File: config.mk
export PLATFORM = asap7
export DESIGN_NAME = cache_state_array_flat
export DESIGN_NICKNAME = d
export VERILOG_FILES = /design/src/rtl/cache_state_array_if.sv /design/src/rtl/cache_state_array.sv /design/src/flat_wrapper.sv
export SDC_FILE = /design/constraint.sdc
export NUM_CORES = 1
export LEC_CHECK = 0
export ABC_AREA = 0
export BUFFER_PORTS_ARGS = -buffer_cell BUFx4_ASAP7_75t_R
export CORE_MARGIN = 1
export CORE_UTILIZATION = 56
export CORNER = BC
export DETAILED_ROUTE_END_ITERATION = 10
export MAX_ROUTING_LAYER = M5
export PLACE_DENSITY = 0.9
export SLEW_MARGIN = 20
export SYNTH_ARGS = -nofsm -noshare
export SYNTH_HDL_FRONTEND = slang
export SYNTH_SLANG_ARGS = --single-unit
File: constraint.sdc
# times in ps, capacitances in fF
create_clock -name clk -period 226 [get_ports clk]
set_input_delay 11.3 -clock clk [delete_from_list [all_inputs] [get_ports clk]]
set_output_delay 11.3 -clock clk [all_outputs]
set_load 2 [all_outputs]
File: src/rtl/cache_state_array_if.sv
// Request/status bundle for the cache state array: the controller drives
// set/way selects and update strobes, the array returns state views.
interface cache_state_array_if #(
   parameter int NUM_WAYS = 2,
   parameter int NUM_SETS = 8
);
   localparam int SET_W = $clog2(NUM_SETS);
   localparam int WAY_W = $clog2(NUM_WAYS);

   logic [SET_W-1:0]    set_sel;
   logic [WAY_W-1:0]    way_sel;
   logic                load;
   logic                mark_dirty;
   logic                invalidate;
   logic                flush_req;
   logic [NUM_WAYS-1:0] valid_vec;
   logic [NUM_WAYS-1:0] dirty_vec;
   logic                valid_sig;
   logic                dirty_sig;
   logic [WAY_W-1:0]    victim_way;
   logic                flush_busy;
   logic                flush_done;

   modport master (
      output set_sel, way_sel, load, mark_dirty, invalidate, flush_req,
      input  valid_vec, dirty_vec, valid_sig, dirty_sig, victim_way,
             flush_busy, flush_done
   );

   modport slave (
      input  set_sel, way_sel, load, mark_dirty, invalidate, flush_req,
      output valid_vec, dirty_vec, valid_sig, dirty_sig, victim_way,
             flush_busy, flush_done
   );
endinterface

File: src/rtl/cache_state_array.sv
// Valid/dirty bits and round-robin replacement pointers for a set-associative
// cache, with a one-set-per-cycle flush walker.
module cache_state_array #(
   parameter int NUM_WAYS = 2,
   parameter int NUM_SETS = 8
) (
   input  logic                  clk,
   input  logic                  rst_n,
   cache_state_array_if.slave    bus
);
   localparam int SET_W = $clog2(NUM_SETS);
   localparam int WAY_W = $clog2(NUM_WAYS);
   localparam logic [SET_W-1:0] LAST_SET = SET_W'(NUM_SETS - 1);
   localparam logic [WAY_W-1:0] WAY_ONE  = WAY_W'(1);

   typedef enum logic [1:0] {
      IDLE = 2'd0,
      WALK = 2'd1,
      DONE = 2'd2
   } state_t;

   state_t              state_r;
   state_t              state_s;
   logic [SET_W-1:0]    flush_idx_r;
   logic [SET_W-1:0]    flush_idx_s;
   logic [NUM_WAYS-1:0] valid_r [NUM_SETS];
   logic [NUM_WAYS-1:0] dirty_r [NUM_SETS];
   logic [WAY_W-1:0]    ptr_r   [NUM_SETS];
   logic [NUM_WAYS-1:0] set_valid_s;
   logic [WAY_W-1:0]    victim_s;
   logic                accept_s;

   // Host updates are only honoured while no flush is running.
   assign accept_s = (state_r == IDLE);

   // Flush FSM state and walk index registers.
   always_ff @(posedge clk or negedge rst_n) begin
      if (!rst_n) begin
         state_r     <= IDLE;
         flush_idx_r <= '0;
      end else begin
         state_r     <= state_s;
         flush_idx_r <= flush_idx_s;
      end
   end

   // Flush FSM next-state and walk index.
   always_comb begin
      state_s     = state_r;
      flush_idx_s = flush_idx_r;
      case (state_r)
         IDLE: begin
            if (bus.flush_req) begin
               state_s     = WALK;
               flush_idx_s = '0;
            end else begin
               state_s     = IDLE;
            end
         end
         WALK: begin
            flush_idx_s = flush_idx_r + SET_W'(1);
            if (flush_idx_r == LAST_SET) begin
               state_s = DONE;
            end else begin
               state_s = WALK;
            end
         end
         DONE:    state_s = IDLE;
         default: state_s = IDLE;
      endcase
   end

   // Entry state: the walk clears one whole set per cycle; otherwise host
   // strobes apply with invalidate over load over mark_dirty.
   always_ff @(posedge clk or negedge rst_n) begin
      if (!rst_n) begin
         for (int s = 0; s < NUM_SETS; s++) begin
            valid_r[s] <= '0;
            dirty_r[s] <= '0;
            ptr_r[s]   <= '0;
         end
      end else if (state_r == WALK) begin
         valid_r[flush_idx_r] <= '0;
         dirty_r[flush_idx_r] <= '0;
         ptr_r[flush_idx_r]   <= '0;
      end else if (accept_s) begin
         if (bus.invalidate) begin
            valid_r[bus.set_sel][bus.way_sel] <= 1'b0;
            dirty_r[bus.set_sel][bus.way_sel] <= 1'b0;
         end else if (bus.load) begin
            valid_r[bus.set_sel][bus.way_sel] <= 1'b1;
            dirty_r[bus.set_sel][bus.way_sel] <= bus.mark_dirty;
            ptr_r[bus.set_sel]                <= bus.way_sel + WAY_ONE;
         end else if (bus.mark_dirty && valid_r[bus.set_sel][bus.way_sel]) begin
            dirty_r[bus.set_sel][bus.way_sel] <= 1'b1;
         end
      end
   end

   // Victim: lowest invalid way, falling back to the set's round-robin pointer.
   always_comb begin
      set_valid_s = valid_r[bus.set_sel];
      victim_s    = ptr_r[bus.set_sel];
      for (int w = NUM_WAYS - 1; w >= 0; w--) begin
         victim_s = set_valid_s[w] ? victim_s : WAY_W'(w);
      end
   end

   assign bus.valid_vec  = valid_r[bus.set_sel];
   assign bus.dirty_vec  = dirty_r[bus.set_sel];
   assign bus.valid_sig  = valid_r[bus.set_sel][bus.way_sel];
   assign bus.dirty_sig  = dirty_r[bus.set_sel][bus.way_sel];
   assign bus.victim_way = victim_s;
   assign bus.flush_busy = (state_r != IDLE);
   assign bus.flush_done = (state_r == DONE);
endmodule

File: src/flat_wrapper.sv
// flat-port wrapper written by rule: the top's interface ports become plain ports
module cache_state_array_flat 
#(
   parameter int NUM_WAYS = 2,
   parameter int NUM_SETS = 8
)
  (clk, rst_n, bus_set_sel, bus_way_sel, bus_load, bus_mark_dirty, bus_invalidate, bus_flush_req, bus_valid_vec, bus_dirty_vec, bus_valid_sig, bus_dirty_sig, bus_victim_way, bus_flush_busy, bus_flush_done);
  cache_state_array_if #(.NUM_WAYS(NUM_WAYS), .NUM_SETS(NUM_SETS)) bus_i ();
  input  logic clk;
  input  logic rst_n;
  input wire logic [$bits(bus_i.set_sel)-1:0] bus_set_sel;
  input wire logic [$bits(bus_i.way_sel)-1:0] bus_way_sel;
  input wire logic [$bits(bus_i.load)-1:0] bus_load;
  input wire logic [$bits(bus_i.mark_dirty)-1:0] bus_mark_dirty;
  input wire logic [$bits(bus_i.invalidate)-1:0] bus_invalidate;
  input wire logic [$bits(bus_i.flush_req)-1:0] bus_flush_req;
  output wire logic [$bits(bus_i.valid_vec)-1:0] bus_valid_vec;
  output wire logic [$bits(bus_i.dirty_vec)-1:0] bus_dirty_vec;
  output wire logic [$bits(bus_i.valid_sig)-1:0] bus_valid_sig;
  output wire logic [$bits(bus_i.dirty_sig)-1:0] bus_dirty_sig;
  output wire logic [$bits(bus_i.victim_way)-1:0] bus_victim_way;
  output wire logic [$bits(bus_i.flush_busy)-1:0] bus_flush_busy;
  output wire logic [$bits(bus_i.flush_done)-1:0] bus_flush_done;
  assign bus_i.set_sel = bus_set_sel;
  assign bus_i.way_sel = bus_way_sel;
  assign bus_i.load = bus_load;
  assign bus_i.mark_dirty = bus_mark_dirty;
  assign bus_i.invalidate = bus_invalidate;
  assign bus_i.flush_req = bus_flush_req;
  assign bus_valid_vec = bus_i.valid_vec;
  assign bus_dirty_vec = bus_i.dirty_vec;
  assign bus_valid_sig = bus_i.valid_sig;
  assign bus_dirty_sig = bus_i.dirty_sig;
  assign bus_victim_way = bus_i.victim_way;
  assign bus_flush_busy = bus_i.flush_busy;
  assign bus_flush_done = bus_i.flush_done;
  cache_state_array #(.NUM_WAYS(NUM_WAYS), .NUM_SETS(NUM_SETS)) u_core (.clk(clk), .rst_n(rst_n), .bus(bus_i));
endmodule
==> results of run 1 <==
==> metrics by stage <==
step | hold WS, ps | std cells
floorplan | -5.604 | 392
global placement | 29.38 | 471
detailed placement | 29.72 | 471
CTS | 5.769 | 482
global route | 4.278 | 483
finish | 4.908 | 483
==> cells by family after synthesis <==
group / Yosys count / synth area share
other: 1 / 0.0009434
and+or+nand+nor: 116 / 0.2230
buffers and inverters: 51 / 0.07296
AOI/OAI and AO/OA: 135 / 0.3352
DFF: 45 / 0.3679
==> worst paths after layout <==
kind	start	endpoint	slack, ps	cells after the start
worst max-delay path	u_core.valid_r[13]	bus_valid_sig	-7	8
worst min-delay path	bus_flush_req	u_core.flush_idx_r[2]	5	4
worst max register to register	u_core.valid_r[13]	u_core.dirty_r[11]	1	10
worst min register to register	u_core.dirty_r[8]	u_core.dirty_r[8]	39	1
max in group asynchronous	rst_n	u_core.valid_r[7]	171	3
min in group asynchronous	rst_n	u_core.dirty_r[2]	22	3
==> state kept, by name, indices dropped and copies added, names as in the netlist <==
signal and count:
u_core.dirty_r 16, u_core.valid_r 16, u_core.ptr_r 8, u_core.flush_idx_r 3, u_core.state_r 2
==> layout make-up <==
cell class,instances,area [um^2],share of cell area
Clock buffer,6,0.5978,0.01128
Inverter,25,1.108,0.02090
Tie cell,45,1.968,0.03713
Multi-Input combinational cell,251,25.94,0.4893
Timing Repair Buffer,45,4.418,0.08333
Tap cell,66,1.925,0.03630
Sequential cell,45,17.06,0.3218
==> tightest hold or removal path: stages <==
cell,delay [ps]
BUFx2,10
BUFx4,16
OA21x2,18
OAI22x1,7
==> routing by layer <==
metal	up-vias	GRT usage	routed length, um
M7	-	-	0
M6	0	-	0
M5	0	0.02048	21
M4	32	0.02037	158
M3	355	0.2373	571
M2	1999	0.2539	329
M1	1346	-	-
==> synth_stat cells <==
| cell type | number |
|---|---|
| INVx2 | 1 |
| DFFASRHQNx1 | 45 |
| AOI221x1 | 1 |
| NOR2x1 | 17 |
| TIEHIx1 | 1 |
| OA21x2 | 15 |
| AO32x1 | 7 |
| INVx1 | 24 |
| AND2x4 | 1 |
| AO21x1 | 37 |
| OAI21x1 | 24 |
| BUFx6f | 5 |
| AOI21x1 | 3 |
| AO221x2 | 1 |
| NAND2x1 | 28 |
| OR3x1 | 17 |
| BUFx3 | 1 |
| BUFx2 | 20 |
| OA222x2 | 1 |
| OR4x1 | 5 |
| AND4x1 | 4 |
| AO221x1 | 1 |
| OR2x2 | 13 |
| AO33x2 | 1 |
| OA211x2 | 15 |
| OAI22x1 | 29 |
| AND3x1 | 22 |
| AND2x2 | 9 |
==> what timing repair did <==
| item | CTS | global route |
|---|---|---|
| setup buffers | 1 | 1 |
| hold endpoints to repair | 47 | 0 |
| hold buffers | 4 | 0 |
| gates resized for setup | 2 | 1 |
| endpoints found under the setup margin | 2 | 18 |
| pin swaps | 2 | 2 |
==> cells in the final DEF, fill, tap and decap left out, drive strengths merged, types with 22 or more instances in the layout <==
master and instances:
TIEHI 45, DFFASRHQN 45, INV 25, BUF 51, NAND2 28, OAI22 29
AO21 37, OAI21 24, AND3 22
==> power by group through the flow <==
stage	clock network, uW	logic (uW)	registers [uW]
global route	160	782	381
global placement	0	734	381
floorplan	0	649	357
finish	155	761	377
detailed placement	0	741	383
CTS	152	746	376
==> qor.yml, run 1 <==
status: "finished, violations left"
dieArea_um2: 123.2
dp_hpwl_um: 822.8
drc: 0
startpoint_type: "flip-flop"
grt_pass1_wl_mm: 1.721
first_iter_violations: 128
gp_congestion: 0.7041
clk_latency_ps: 42
drv_cap: 0
nets: 428
crit_chain: "OR2x2 > OAI21x1 > AO33x2 > AO221x1 > BUFx3 > OR2x2 > OA21x2 > BUFx6f"
ys_seq_area_frac: 0.3679
tritoncts: "done"
yosysUniqueCellTypes: 28
area_delta_synth_final_pct: 14.34
fp.dieW_um: 11.10
htreeDepth: 2
critical-path-max-stage-delay_ps: 45
worstPathRequired_ps: 215
pin_count: 19
cts.sinks: 45
worstHoldPathType: "primary input to flip-flop"
path_clk_slew_ps: 31
path_class: "flip-flop to output port"
cts_buffers: 5
rsz0062_at_grt: "true"
io_buffers: 18
clockBufferDepth: 2
crit_buf_inv: 2
place_ws_ps: 9.243
antenna_left: 0
netlist_instances: 348
netSwitchingPower_uw: 577.3
grt_pass1_vias: 3422
leakage_uw: 0.02715
drt_pre_antenna_iters: 4
swShare: 0.4465
postSynthAreaPerCell_um2: 0.1332
track_usage: 0.1435
num-fill-cells: 434
vdd_drop_max_uv: 6692
die_h_um: 11.10
drt-total-wl_mm: 1.081
crit_top_cell: "OR2x2"
finish.instance_area_um2: 53.01
timing.final.crit_share: 1.032
dr_total_vias: 3732
end_kind: "output port"
start_util: 0.5736
core_um2: 80.83
crit_fanout: 4
dpl_cell_area_um2: 51.85
wire_per_inst_um: 2.238
fin_tns_setup_ps: -11.48
ys_ff_latch: 45
critPathTopFamily: "compound AO/OA/AOI/OAI gates"
pwr_density_cell_nw_per_um2: 24390
post-route-util: 0.6558
power_uw: 1293
p_int_uw: 715.5
vias_per_cell: 7.727
drv_slew: 0
critPathArrivalTime_ps: 222
fmax_ghz: 4.289
syn_area_um2: 46.36
clock_skew_ps: 5.052
cts-root-buf: "BUFx2"
synthTopCellsByArea: "DFFASRHQNx1 (37%), OAI22x1 (9.1%), AO21x1 (7.0%), OAI21x1 (6.0%), NAND2x1 (5.3%)"
post-route-min-period_ps: 233.1
core.rowCount: 33
drive_gt1_frac: 0.2614
tightest_slew_ps: 150.9
seqPwrFrac: 0.292
yosys_warnings: 1
fin_ws_ps: -7.141
hold_viol_final: 0
relSlewSlack: 0.5284
yosys.area.top_type: "DFFASRHQNx1"
grt-ovfl-total: 0
synth.top_cell.area_share: 0.3679
cp_slowest_cell: "DFFASRHQNx1"
grt_max_degree: 46
setup_viol: 2
diodes: 0
p_comb_frac: 0.589
violations: "negative setup slack"
clockPowerShare: 0.120
No activity file was read; power rests on OpenSTA's default activity.
==> inputs of run 2 (changes only) <==
--- a/config.mk
+++ b/config.mk
@@ -8,11 +8,11 @@
 export ABC_AREA = 0
 export BUFFER_PORTS_ARGS = -buffer_cell BUFx4_ASAP7_75t_R
 export CORE_MARGIN = 1
-export CORE_UTILIZATION = 56
+export CORE_UTILIZATION = 55
 export CORNER = BC
 export DETAILED_ROUTE_END_ITERATION = 10
 export MAX_ROUTING_LAYER = M5
-export PLACE_DENSITY = 0.9
+export PLACE_DENSITY = 0.89
 export SLEW_MARGIN = 20
 export SYNTH_ARGS = -nofsm -noshare
 export SYNTH_HDL_FRONTEND = slang
==> run 2 against run 1 <==
The flow still finishes with violations (negative setup slack). Global-route usage decreased by 0.18 points. Combinational power about the same. Clock-buffer cell count increased by 1. Largest power group unchanged. Sequential power about the same. Cell area increased by 0.99%. Non-clock buffer count increased by 4. Clock power decreased by 5%. Hold slack improved by 0.67 ps. Power decreased by 0.17%. Register-to-register slack got worse by 4 ps. Via count increased by 1.2%. Largest cell class unchanged. First-iteration DRC count decreased by 46%.
==> qor.yml, run 2 (synthesized netlist as in run 1, its figures left out) <==
worstHoldPathType: "primary input to flip-flop"
cts_buffers: 5  # unchanged
drv_slew: 0  # unchanged
worstPathRequired_ps: 215  # about the same
seqPwrFrac: 0.294  # +0.002
area_delta_synth_final_pct: 15.47
io_buffers: 18  # unchanged
antenna_left: 0  # unchanged
whs_ps: 5.578  # +0.6703 ps
core_um2: 81.31  # +0.60%
first_iter_violations: 69  # -46%
clock_skew_ps: 4.295  # -0.7568 ps
drt_pre_antenna_iters: 4  # unchanged
grt_pass1_vias: 3351  # -2.1%
hold_viol_final: 0  # unchanged
reg_top3: "u_core.dirty_r (16), u_core.valid_r (16), u_core.ptr_r (8)"
p_int_uw: 718.0  # +0.34%
status: "finished, violations left"
hp-start: "bus_flush_req"
drt-total-wl_mm: 1.089  # +0.74%
grt_pass1_wl_mm: 1.711  # -0.58%
vias_per_cell: 7.720  # about the same
setup_viol: 8  # +6
gp_congestion: 0.7070  # +0.41%
dp_hpwl_um: 827.6  # +0.58%
end_kind: "output port"
track_usage: 0.1418  # -0.001779
r2r_slack_ps: -3  # -4 ps
relSlewSlack: 0.5214  # -0.006998
rr_startpoint: "u_core.valid_r[13]"
die_h_um: 11.18  # +0.74%
netSwitchingPower_uw: 572.6  # -0.81%
tritoncts: "done"
post-route-min-period_ps: 236.3  # +3.184 ps
drc: 0  # unchanged
startpoint_type: "flip-flop"
cts-root-buf: "BUFx2"
leakage_uw: 0.02753  # +1.4%
fp.dieW_um: 11.18  # +0.74%
drv_cap: 0  # unchanged
finish.instance_area_um2: 53.54  # +0.99%
clk_latency_ps: 41  # about the same
critPathArrivalTime_ps: 225  # +3 ps
core.rowCount: 33  # unchanged
path_class: "flip-flop to output port"
path_clk_slew_ps: 29  # about the same
mostFrequentLayoutCells: "DFFASRHQNx1 (45), TIEHIx1 (45), AO21x1 (37)"
dpl_cell_area_um2: 51.93  # +0.17%
vdd_drop_max_uv: 7066  # +5.6%
violations: "negative setup slack"
wire_per_inst_um: 2.227  # -0.50%
fmax_ghz: 4.231  # -1.3%
pin_count: 19  # unchanged
reg2reg_depth: 9  # -1
p_comb_frac: 0.592  # +0.003
htreeDepth: 2  # unchanged
swShare: 0.4437  # -0.002853
crit_fanout: 3  # -1
nets: 433  # +1.2%
start_util: 0.5702  # -0.003393
drive_gt1_frac: 0.2695  # +0.008113
cts.sinks: 45  # unchanged
diodes: 0  # unchanged
rsz0062_at_grt: "true"
fin_ws_ps: -10.33  # -3.184 ps
clockBufferDepth: 2  # unchanged
grt_max_degree: 46  # unchanged
timing.final.crit_share: 1.046  # +0.01409
r2r-end: "u_core.dirty_r[4]"
dr_total_vias: 3775  # +1.2%
tightest_slew_ps: 153.2  # +2.240 ps
dieArea_um2: 125.0  # +1.5%
grt-ovfl-total: 0  # unchanged
hold_path_depth: 4  # unchanged
clockPowerShare: 0.114  # -0.006
hold_end: "u_core.flush_idx_r[2]"
pwr_density_cell_nw_per_um2: 24110  # -1.2%
run 2: power groups by stage:
stage | sequential [uW] | clock (uW) | combinational (uW)
after global placement | 384 | 0 | 727
after global routing | 383 | 156 | 788
final | 379 | 148 | 764
after detailed placement | 385 | 0 | 735
after CTS | 378 | 150 | 749
after floorplan | 357 | 0 | 649
run 2: per-stage QoR:
step / util / std cells / worst slack, ps / total power [uW] / setup TNS [ps]
after floorplan: - / 392 / 0.8262 / 1007 / 0
after global placement: 0.6387 / 472 / 7.647 / 1110 / 0
after detailed placement: 0.6387 / 472 / 3.765 / 1120 / 0
after CTS: 0.6561 / 487 / -9.760 / 1277 / -11.58
after global routing: 0.6584 / 489 / -15.64 / 1327 / -62.33
final: 0.6584 / 489 / -10.33 / 1291 / -23.26
run 2: how the worst max path moves through the flow:
stage	start	endpoint	slack [ps]	cells past startpoint
finish	u_core.valid_r[13]	bus_valid_sig	-10	8
global route	u_core.valid_r[13]	bus_valid_sig	-16	8
CTS	u_core.valid_r[13]	bus_valid_sig	-10	8
detailed placement	u_core.valid_r[13]	u_core.dirty_r[12]	4	7
global placement	u_core.valid_r[13]	u_core.dirty_r[11]	8	7
floorplan	u_core.valid_r[13]	u_core.dirty_r[13]	0.8	9
run 2: per-layer routing:
metal / vias to the layer above / global-route usage / wire [um]
M1: 1361 / - / -
M3: 327 / 0.2349 / 571
M2: 2061 / 0.2426 / 356
M5: 0 / 0.02832 / 29
M6: 0 / - / 0
M4: 26 / 0.02078 / 131
M7: - / - / 0
run 2: final cells by class:
class / instances / area [um^2]
repair buffers: 49 / 4.826
well taps: 66 / 1.925
fillers: 419 / 27.77
flip-flops and latches: 45 / 17.06
clock buffers: 7 / 0.6124
tie cells: 45 / 1.968
multi-input cells: 252 / 26.04
inverters: 25 / 1.108
run 2: worst max-delay path, stage by stage, from the launching register on:
cell	delay, ps
DFFASRHQNx1	46
OR2x2	17
OAI21x1	7
AO33x2	28
AO221x1	26
BUFx3	17
OR2x2	16
OA21x2	13
BUFx6f	12
run 2: repair_timing:
action,in CTS,in global routing
gates resized for setup,5,1
endpoints found under the hold margin,47,0
setup buffers,3,2
pin swaps,5,6
setup endpoints to repair,9,17
cloned,1,0
hold buffers,4,0
